`config.mk`:
```
export PLATFORM = ihp-sg13g2
export DESIGN_NAME = wb_timer
export DESIGN_NICKNAME = d
export VERILOG_FILES = /design/src/rtl/wb_timer_pkg.sv /design/src/rtl/wb_timer_prescaler.sv /design/src/rtl/wb_timer.sv
export SDC_FILE = /design/constraint.sdc
export NUM_CORES = 1
export LEC_CHECK = 0
export CAP_MARGIN = 20
export CORE_MARGIN = 22
export CORE_UTILIZATION = 35
export CTS_CLUSTER_SIZE = 7
export DETAILED_ROUTE_END_ITERATION = 16
export DONT_BUFFER_PORTS = 1
export GPL_ROUTABILITY_DRIVEN = 0
export REMOVE_ABC_BUFFERS = 1
export SLEW_MARGIN = 5
export SYNTH_ARGS = -nofsm -noshare
export SYNTH_HDL_FRONTEND = slang
export SYNTH_SLANG_ARGS = --single-unit
```
`constraint.sdc`:
```
create_clock -name clk -period 2.2 [get_ports clk]
set_input_delay 0.11 -clock clk [delete_from_list [all_inputs] [get_ports clk]]
set_output_delay 0.11 -clock clk [all_outputs]
set_load 0.05 [all_outputs]
```
`src/rtl/wb_timer_pkg.sv`:
```
// Shared constants and types for the wb_timer Wishbone machine timer.
// Register indices, CTRL/STATUS bit positions and a byte-lane merge helper.
package wb_timer_pkg;

  typedef enum logic [2:0] {
    IdxMtimeLo = 3'd0,
    IdxMtimeHi = 3'd1,
    IdxCmpLo   = 3'd2,
    IdxCmpHi   = 3'd3,
    IdxCtrl    = 3'd4,
    IdxStatus  = 3'd5,
    IdxRsvd6   = 3'd6,
    IdxRsvd7   = 3'd7
  } reg_idx_t;

  localparam int unsigned CtrlEnBit    = 0;
  localparam int unsigned CtrlDivLsb   = 8;
  localparam int unsigned StatusIrqBit = 0;

  // Replace only the bytes whose select bit is set.
  function automatic logic [31:0] apply_sel(input logic [31:0] old_val,
                                            input logic [31:0] wdata,
                                            input logic [3:0]  sel);
    logic [31:0] res;
    res = old_val;
    for (int i = 0; i < 4; i++) begin
      if (sel[i]) res[8*i +: 8] = wdata[8*i +: 8];
    end
    return res;
  endfunction

endpackage

```
`src/rtl/wb_timer_prescaler.sv`:
```
// Tick divider for wb_timer: one tick every div+1 enabled clocks.
// Down-counter reloads from div on reaching zero and on reload.
module wb_timer_prescaler #(
  parameter int unsigned PRESCALE_W = 8
) (
  input  logic                  clk,
  input  logic                  rst_n,
  input  logic                  en,
  input  logic [PRESCALE_W-1:0] div,
  input  logic                  reload,
  output logic                  tick
);

  logic [PRESCALE_W-1:0] cnt_q, cnt_d;

  always_comb begin
    cnt_d = cnt_q;
    if (reload || (en && (cnt_q == '0))) begin
      cnt_d = div;
    end else if (en) begin
      cnt_d = cnt_q - 1'b1;
    end
  end

  assign tick = en && (cnt_q == '0);

  always_ff @(posedge clk or negedge rst_n) begin
    if (!rst_n) begin
      cnt_q <= '0;
    end else begin
      cnt_q <= cnt_d;
    end
  end

endmodule

```
`src/rtl/wb_timer.sv`:
```
// Wishbone B4 pipelined machine timer (64-bit MTIME/MTIMECMP, level irq).
// Define WB_TIMER_PRESCALER_EN to add the CTRL.DIV tick prescaler.
module wb_timer
  import wb_timer_pkg::*;
#(
  parameter int unsigned PRESCALE_W = 8,
  parameter logic [63:0] CMP_RESET  = 64'hFFFF_FFFF_FFFF_FFFF
) (
  input  logic        clk,
  input  logic        rst_n,
  input  logic        wb_cyc,
  input  logic        wb_stb,
  input  logic        wb_we,
  input  logic [31:0] wb_adr,
  input  logic [3:0]  wb_sel,
  input  logic [31:0] wb_dat_i,
  output logic [31:0] wb_dat_o,
  output logic        wb_ack,
  output logic        wb_err,
  output logic        wb_stall,
  output logic        irq
);

  logic        req, bad, wr, rd_en;
  reg_idx_t    idx;
  logic        wr_mlo, wr_mhi, wr_clo, wr_chi, wr_ctrl;
  logic        tick;

  logic [63:0] mtime_q, mtime_d;
  logic [63:0] cmp_q, cmp_d;
  logic        en_q, en_d;
  logic        irq_q, irq_d;
  logic        ack_q, ack_d;
  logic        err_q, err_d;
  logic [31:0] dat_q, dat_d;
  logic [31:0] rdata, ctrl_rdata;

  logic        unused_adr;
  assign unused_adr = ^{wb_adr[31:5], wb_adr[1:0]};

  assign req   = wb_cyc & wb_stb;
  assign idx   = reg_idx_t'(wb_adr[4:2]);
  assign bad   = req & ((idx > IdxStatus) | (wb_we & (idx == IdxStatus)));
  assign wr    = req & wb_we & ~bad;
  assign rd_en = req & ~wb_we & ~bad;

  assign wr_mlo  = wr & (idx == IdxMtimeLo);
  assign wr_mhi  = wr & (idx == IdxMtimeHi);
  assign wr_clo  = wr & (idx == IdxCmpLo);
  assign wr_chi  = wr & (idx == IdxCmpHi);
  assign wr_ctrl = wr & (idx == IdxCtrl);

`ifdef WB_TIMER_PRESCALER_EN
  logic [PRESCALE_W-1:0] div_q, div_d;
  logic [31:0]           ctrl_wdata;
  logic                  unused_ctrl_w;

  always_comb begin
    ctrl_rdata = '0;
    ctrl_rdata[CtrlEnBit] = en_q;
    ctrl_rdata[CtrlDivLsb +: PRESCALE_W] = div_q;
  end

  assign ctrl_wdata    = apply_sel(ctrl_rdata, wb_dat_i, wb_sel);
  assign unused_ctrl_w = ^ctrl_wdata;
  assign en_d  = wr_ctrl ? ctrl_wdata[CtrlEnBit] : en_q;
  assign div_d = wr_ctrl ? ctrl_wdata[CtrlDivLsb +: PRESCALE_W] : div_q;

  // Next-state DIV feeds the reload so a CTRL write takes effect at once.
  wb_timer_prescaler #(
    .PRESCALE_W(PRESCALE_W)
  ) u_prescaler (
    .clk   (clk),
    .rst_n (rst_n),
    .en    (en_q),
    .div   (div_d),
    .reload(wr_ctrl),
    .tick  (tick)
  );

  always_ff @(posedge clk or negedge rst_n) begin
    if (!rst_n) begin
      div_q <= '0;
    end else begin
      div_q <= div_d;
    end
  end
`else
  // Without the prescaler DIV reads 0; PRESCALE_W stays referenced.
  logic [PRESCALE_W-1:0] unused_div;
  assign unused_div = '0;

  always_comb begin
    ctrl_rdata = '0;
    ctrl_rdata[CtrlEnBit] = en_q;
  end

  assign en_d = (wr_ctrl && wb_sel[0]) ? wb_dat_i[CtrlEnBit] : en_q;
  assign tick = en_q;
`endif

  // A bus write to either MTIME half wins over the tick; no carry is applied.
  always_comb begin
    mtime_d = mtime_q;
    if (wr_mlo) begin
      mtime_d[31:0] = apply_sel(mtime_q[31:0], wb_dat_i, wb_sel);
    end else if (wr_mhi) begin
      mtime_d[63:32] = apply_sel(mtime_q[63:32], wb_dat_i, wb_sel);
    end else if (tick) begin
      mtime_d = mtime_q + 64'd1;
    end
  end

  always_comb begin
    cmp_d = cmp_q;
    if (wr_clo) cmp_d[31:0]  = apply_sel(cmp_q[31:0], wb_dat_i, wb_sel);
    if (wr_chi) cmp_d[63:32] = apply_sel(cmp_q[63:32], wb_dat_i, wb_sel);
  end

  always_comb begin
    rdata = '0;
    case (idx)
      IdxMtimeLo: rdata = mtime_q[31:0];
      IdxMtimeHi: rdata = mtime_q[63:32];
      IdxCmpLo:   rdata = cmp_q[31:0];
      IdxCmpHi:   rdata = cmp_q[63:32];
      IdxCtrl:    rdata = ctrl_rdata;
      IdxStatus:  rdata[StatusIrqBit] = irq_q;
      default:    rdata = '0;
    endcase
  end

  assign irq_d = (mtime_q >= cmp_q);
  assign ack_d = req & ~bad;
  assign err_d = bad;
  assign dat_d = rd_en ? rdata : 32'd0;

  always_ff @(posedge clk or negedge rst_n) begin
    if (!rst_n) begin
      mtime_q <= '0;
      cmp_q   <= CMP_RESET;
      en_q    <= 1'b0;
      irq_q   <= 1'b0;
      ack_q   <= 1'b0;
      err_q   <= 1'b0;
      dat_q   <= '0;
    end else begin
      mtime_q <= mtime_d;
      cmp_q   <= cmp_d;
      en_q    <= en_d;
      irq_q   <= irq_d;
      ack_q   <= ack_d;
      err_q   <= err_d;
      dat_q   <= dat_d;
    end
  end

  assign wb_dat_o = dat_q;
  assign wb_ack   = ack_q;
  assign wb_err   = err_q;
  assign wb_stall = 1'b0;
  assign irq      = irq_q;

endmodule

```
==> metrics.md, run 1 <==
| Metric | Value |
|---|---|
| RSZ-0062 raised after global routing | false |
| Final Hold Viols | 29 |
| Fmax | 477.2 MHz |
| Clock root cell | buf_8 |
| # nets final | 1439 |
| Clock Path Buffers | 3 |
| Worst hold path type | primary input to async pin |
| Initial antenna violation count | 0 |
| Largest net degree at the start of global routing | approximately 170 |
| GRT Residual Overflow | 0 |
| Port Buffers | 0 |
| Critical Path RT | approximately 2.5 ns |
| TAP cells | 0 |
| Ratio of cells with drive above 1 in the final layout | roughly 5.0% |
| Fin crit share | a little over nine tenths |
| Post-synth top area share | between 40% and 50% |
| Area leader, netlist | dfrbpq_1 |
| Clock Sinks | around 160 |
| Worst Max-Slew Pin Slew | 0.4724 ns |
| Max cap viols | 0 |
| Final wirelength | approximately 44000 um |
| Avg Vias per Cell | approximately 7 |
| Top_reg_cell synth | dfrbpq_1 |
| Critical Path Fanout Max | 8 |
| Layout overhead on the synthesized area | 7.916% |
| Library cells used by synthesis | 39 |
| Largest cells by area after synthesis | dfrbpq_1, o21ai_1, a22oi_1 |
| WL per Instance | 31.83 um |
| N_diodes | 0 |
| Die Footprint | 76580 um^2 |
| DRC violation count after routing | 0 |
| Crit Path Class | primary input to flop |
| Register area share after synthesis | roughly 42% |
| Synth top cells by count | dfrbpq_1, o21ai_1, nand2_1 |
| Vias | 9577 |
| Starting Density | 35.39% |
| Final Setup Violations | 0 |
| Hold WS | -0.1217 ns |
| Status | finished with violations |
| Num CTS Buffers | 49 |
| Worst Setup End Kind | flop |
| HPWL after DPL | ~32000 um |
| Most common cell in the netlist | dfrbpq_1 |
| Crit path DAT | around 2.4 ns |
| Yosys reg bits | 164 |
| Clock-pin slew on the worst setup and hold paths | 0.03 ns |
| Avg Cell Area, Syn | 14.52 um^2 |
| Synthesized instance count | between 1k and 1.5k |
| Drt initial violations | ~670 |
| Die W | 276.7 um |
| Leakage power | 2175 nW |
| Core area | 53570 um^2 |
| First-pass GRT wire length | 66330 um |
| Slew Limit Fails | 0 |
| Die Ht | 276.7 um |
| Row count | 61 |
| Cells on worst reg2reg path | 8 |
| Tmin final | roughly 2.1 ns |
| Power Dens Cells | 413.2 nW/um^2 |
| Htree depth | 5 |
| Peak VDD IR | 0.008590 V |
| Vias in the first global route | 9357 |
| CTS tree | built |
| Max-Slew Margin vs Limit | between 80 and 90% |
| Synth Cell Area | about 19000 um^2 |
| Layout Utilization | 38.19% |
| Antenna viol nets, final | 0 |
| GRT Total Usage | between 7 and 8% |
| I/O pins | 109 |
| Postcts setup bufs | 0 |
| Failing checks | hold timing, fanout limit |
| Pins over their fanout limit | 1 |
| YS warnings | 1 |
| DR pass1 iterations | 4 |
| CP Launch Type | primary input |
| Worst skew pair latency | 0.38 ns |
| Clk_skew | 0.009633 ns |
[layout by cell type, fill, tap and decap left out, drive strengths merged, types with 10 or more instances in the layout]
cell	synthesis	layout
a21o	27	27
a21oi	99	99
a221oi	20	20
a22oi	108	108
and2	31	31
and3	15	15
and4	13	13
buf	155	166
dfrbpq	164	164
dlygate4sd3	0	47
inv	102	106
nand2	123	123
nand2b	10	10
nand3	58	58
nand4	34	34
nor2	58	58
nor2b	10	10
nor3	31	31
nor4	19	19
o21ai	154	154
or2	12	12
xnor2	26	26
xor2	12	12
[kinds of logic after synthesis]
group | share of synthesized area [%]
AO/OA/AOI/OAI | 21.66
AND/OR/NAND/NOR | 20.96
multiplexers | 0.3829
flip-flops | 42.39
buffers and inverters | 11.66
XOR/XNOR | 2.910
other | 0.03829
[area by class of cell]
class	instances	area (um^2)
inverters	102	555.2
tie cells	1	7.258
clock buffers	49	1504
fillers	3386	33110
multi-input cells	884	8705
flip-flops and latches	164	8034
clock inverters	4	21.77
repair buffers	164	1629
[timing repair]
action | 4_1_cts | 5_1_grt
gates resized for setup | 0 | 0
endpoints found under the hold margin | 132 | 0
hold buffers | 47 | 0
[metal layers]
layer	share of wire [%]	vias up	track usage (%)	wire, um
Metal4	3.4	0	0.09588	1461
Metal5	0	-	0	0
Metal1	-	4811	-	-
Metal2	48	4534	17.03	20990
Metal3	48	232	12.88	21100
[sequential cells by signal (all words and copies together), names as in the netlist]
signal,count
wb_err,1
mtime_q,64
irq,1
wb_dat_o,32
wb_ack,1
cmp_q,64
en_q,1
[worst paths after layout]
check	from	endpoint	slack (ns)
min in group clk	wb_sel[1]	mtime_q[44]	0.02
worst min-delay path	rst_n	wb_dat_o[18]	-0.12
worst max-delay path	wb_cyc	cmp_q[57]	0.10
max in group asynchronous	rst_n	cmp_q[2]	1.97
worst min register to register	cmp_q[7]	cmp_q[7]	0.30
worst max register to register	mtime_q[14]	mtime_q[47]	0.32
[power breakdown]
| group | internal (mW) | switching (mW) | total, mW |
|---|---|---|---|
| combinational | 0.326 | 0.448 | 0.775 |
| clock | 2.16 | 1.02 | 3.18 |
| sequential | 4.28 | 0.215 | 4.50 |
| total | 6.77 | 1.68 | 8.45 |
[critical path: stages]
cell	delay [ns]
dlygate4sd3_1	0.35
nand2_1	0.05
dlygate4sd3_1	0.40
nor2_1	0.13
and2_1	0.31
buf_1	0.17
nand3_1	0.30
o21ai_1	0.15
dlygate4sd3_1	0.40
[through the flow]
step	total power, mW	instance area [um^2]	TNS, ns	setup WS (ns)	cells
floorplan	4.962	17300	-16.64	-0.5172	1151
global placement	5.181	18160	0	0.4135	1268
detailed placement	5.201	18160	0	0.3620	1268
CTS	8.458	20460	0	0.1857	1368
global route	8.715	20460	0	0.001316	1368
finish	8.454	20460	0	0.1047	1368
(Power assumes the default switching activity.)
==> inputs of run 2 (changes only) <==
--- a/config.mk
+++ b/config.mk
@@ -7,7 +7,7 @@
 export LEC_CHECK = 0
 export CAP_MARGIN = 20
 export CORE_MARGIN = 22
-export CORE_UTILIZATION = 35
+export CORE_UTILIZATION = 37
 export CTS_CLUSTER_SIZE = 7
 export DETAILED_ROUTE_END_ITERATION = 16
 export DONT_BUFFER_PORTS = 1
==> constraint.sdc (replaced) <==
create_clock -name clk -period 1.7 [get_ports clk]
set_input_delay 0.085 -clock clk [delete_from_list [all_inputs] [get_ports clk]]
set_output_delay 0.085 -clock clk [all_outputs]
set_load 0.05 [all_outputs]
==> run 2 against run 1 <==
Against the previous run:
- the run still ends with hold timing, fanout limit unresolved
- flip-flop and latch count is the same
- setup slack lost 0.098 ns
- sequential share of layout area shrank 1.4 points
- non-clock buffer count grew 74
- total power grew 30%
- final area grew 3.8%
- first-iteration DRC count shrank 9.4%
- via count grew 3.5%
- register-to-register slack lost 0.31 ns
- worst hold slack lost 0.0085 ns
- global-route usage grew 0.54 points
- critical path depth shrank 1
- largest power group unchanged
- highest routed layer is now Metal5
==> metrics.md, run 2 (same netlist as run 1, synthesis figures left out) <==
| Metric | Value |
|---|---|
| Status | finished with violations |
| Failing checks | hold timing, fanout limit |
| Worst Max-Slew Pin Slew | 0.3654 ns (-0.1071 ns) |
| Die Footprint | 73090 um^2 (-4.6%) |
| Ratio of cells with drive above 1 in the final layout | 7.490% (+2.5 points) |
| Final Setup Violations | 0 (unchanged) |
| Reg-to-Reg Start | mtime_q[23] |
| Worst hold path type | primary input to async pin |
| Power Dens Cells | 519.3 nW/um^2 (+26%) |
| Commonest non-fill, non-tap cell in the layout | dfrbpq_1 |
| Net Sw Power | 2.225 mW (+32%) |
| Worst skew pair latency | 0.38 ns (about the same) |
| Most frequent cells in the layout | dfrbpq_1, buf_1, o21ai_1 |
| CP most frequent cell | a221oi_1 |
| Int Pwr | 8.803 mW (+30%) |
| Critical Path RT | 1.92 ns (-0.54 ns) |
| WL per Instance | 31.10 um (-2.3%) |
| Metal2 Wirelength | 21580 um (+2.8%) |
| DR pass1 iterations | 5 (+1) |
| Max-Slew Margin vs Limit | 85.43% (+4.3 points) |
| Power Total | 11.03 mW (+30%) |
| Clock root cell | buf_8 |
| Avg Vias per Cell | 6.862 (-2.0%) |
| DRC violation count after routing | 0 (unchanged) |
| Critical Path Fanout Max | 5 (-3) |
| Final Hold Viols | 102 (+250%) |
| Die W | 270.4 um (-2.3%) |
| Num CTS Buffers | 49 (unchanged) |
| Reg-to-Reg End | irq |
| RSZ-0062 raised after global routing | true |
| Routed wl Metal3 | 21450 um (+1.7%) |
| Cells on worst reg2reg path | 8 (unchanged) |
| Vias in the first global route | 9611 (+2.7%) |
| Peak VDD IR | 0.01365 V (+59%) |
| Clock Sinks | 164 (unchanged) |
| Clock-pin slew on the worst setup and hold paths | 0.03 ns (about the same) |
| Hold WS | -0.1302 ns (-0.008513 ns) |
| Antenna viol nets, final | 0 (unchanged) |
| Fin crit share | ~100% |
| R2r setup slk | 0.007 ns (-0.31 ns) |
| Tmin final | 1.693 ns |
| Port Buffers | 0 (unchanged) |
| CTS tree | built |
| Crit path DAT | 1.91 ns (-0.45 ns) |
| Layout Utilization | 42.13% (+3.9 points) |
| GRT Residual Overflow | 0 (unchanged) |
| Crit-path max cell delay | 0.25 ns (-0.15 ns) |
| GRT Total Usage | 7.943% (+0.54 points) |
| Fmax | 590.5 MHz |
| Final wirelength | 44940 um (+3.2%) |
| Drt initial violations | 605 (-9.4%) |
| CP Launch Type | flop |
| Clock power share | 37.4% (-0.2 points) |
| Sequential Power Share | 52.2% (-1.0 points) |
| Initial antenna violation count | 0 (unchanged) |
| Layout fillers | 3100 (-8.4%) |
| Sw Ratio | 20.17% (+0.28 points) |
| Row count | 59 (-3.3%) |
| HPWL after DPL | 33290 um (+2.5%) |
| Leakage power | 1938 nW (-11%) |
| Final instance area | 21240 um^2 (+3.8%) |
| Htree depth | 5 (unchanged) |
| Pre-CTS WS | -0.07668 ns (-0.4387 ns) |
| Placed cell area | 18660 um^2 (+2.7%) |
| Worst setup slack after layout | 0.006527 ns (-0.09813 ns) |
| Clock Path Buffers | 3 (unchanged) |
| Clk_skew | 0.01622 ns (+0.006585 ns) |
| Slew Limit Fails | 0 (unchanged) |
| Critical path endpoint | irq |
| Worst Setup End Kind | flop |
| Die Ht | 270.4 um (-2.3%) |
| Core area | 50420 um^2 (-5.9%) |
| Starting Density | 37.60% (+2.2 points) |
| # nets final | 1513 (+5.1%) |
| Logic pwr share | 10.4% (+1.2 points) |
| Routed Metal4 length | 1881 um (+29%) |
| Pins over their fanout limit | 1 (unchanged) |
| I/O pins | 109 (unchanged) |
| Layout overhead on the synthesized area | 12.05% |
| Crit-path slowest cell | nand4_1 |
| Crit path launch | mtime_q[23] |
| Critical path, cell by cell | buf_8 -> and2_1 -> or4_1 -> nor4_2 -> nand4_1 -> a21oi_2 -> a221oi_1 -> a221oi_1 |
| Largest net degree at the start of global routing | 164 (-0.61%) |
| First-pass GRT wire length | 67820 um (+2.2%) |
| Total negative slack | 0 ns (unchanged) |
| Crit Path Class | flop to flop |
| Max cap viols | 0 (unchanged) |
| TAP cells | 0 (unchanged) |
| Vias | 9915 (+3.5%) |
## run 2: changes by cell type in the layout (fill, tap and decap cells not counted), sizes merged
cell         change
dlygate4sd3      +2
buf             +72
antennanp        +3
## run 2: per-layer routing
metal	vias to the layer above	track usage [%]	share of wire (%)
Metal4	6	0.1421	4.2
Metal2	4641	18.45	48
Metal5	-	0	0.062
Metal1	4956	-	-
Metal3	312	13.66	48
## run 2: per-stage QoR
stage	hold slack, ns	std cells
2_1_floorplan	0.1664	1151
3_3_place_gp	0.1704	1329
3_5_place_dp	0.1725	1329
4_1_cts	0.01402	1431
5_1_grt	0.01937	1442
6_report	-0.1302	1445
## run 2: layout make-up
| cell class | count | area (um^2) | area share [%] |
|---|---|---|---|
| Antenna cell | 3 | 16.33 | 0.07688 |
| Clock buffer | 49 | 1504 | 7.081 |
| Clock inverter | 4 | 21.77 | 0.1025 |
| Inverter | 102 | 555.2 | 2.614 |
| Multi-Input combinational cell | 884 | 8800 | 41.43 |
| Sequential cell | 164 | 8038 | 37.84 |
| Tie cell | 1 | 7.258 | 0.03417 |
| Timing Repair Buffer | 238 | 2299 | 10.82 |
## run 2: power groups by stage
stage | Clock [mW] | Sequential (mW) | Combinational (mW)
floorplan | 0 | 5.80 | 0.624
global placement | 0 | 5.79 | 0.966
detailed placement | 0 | 5.79 | 0.993
CTS | 4.15 | 5.75 | 1.12
global route | 4.31 | 5.79 | 1.27
finish | 4.13 | 5.75 | 1.15
## run 2: critical path: cells and delay by family (launching register included)
kind            cells  cell delay (ns)
compound gates      3             0.50
buf+inv             1             0.08
flops               1             0.19
simple gates        4             0.76
## run 2: timing repair
item,4_1_cts,5_1_grt
pin swaps,0,18
hold buffers,49,0
setup endpoints to repair,1,32
endpoints found under the hold margin,136,0
setup buffers,0,11
resized for setup,1,30
## run 2: how the worst min path moves through the flow
stage,startpoint,end,slack [ns],cells past startpoint
after floorplan,wb_dat_i[7],cmp_q[7],0.17,1
after global routing,wb_adr[3],wb_dat_o[0],0.02,5
final,rst_n,wb_dat_o[17],-0.13,0
after CTS,wb_adr[3],wb_dat_o[0],0.01,5
after global placement,wb_dat_i[29],cmp_q[29],0.17,1
after detailed placement,wb_dat_i[22],cmp_q[54],0.17,1
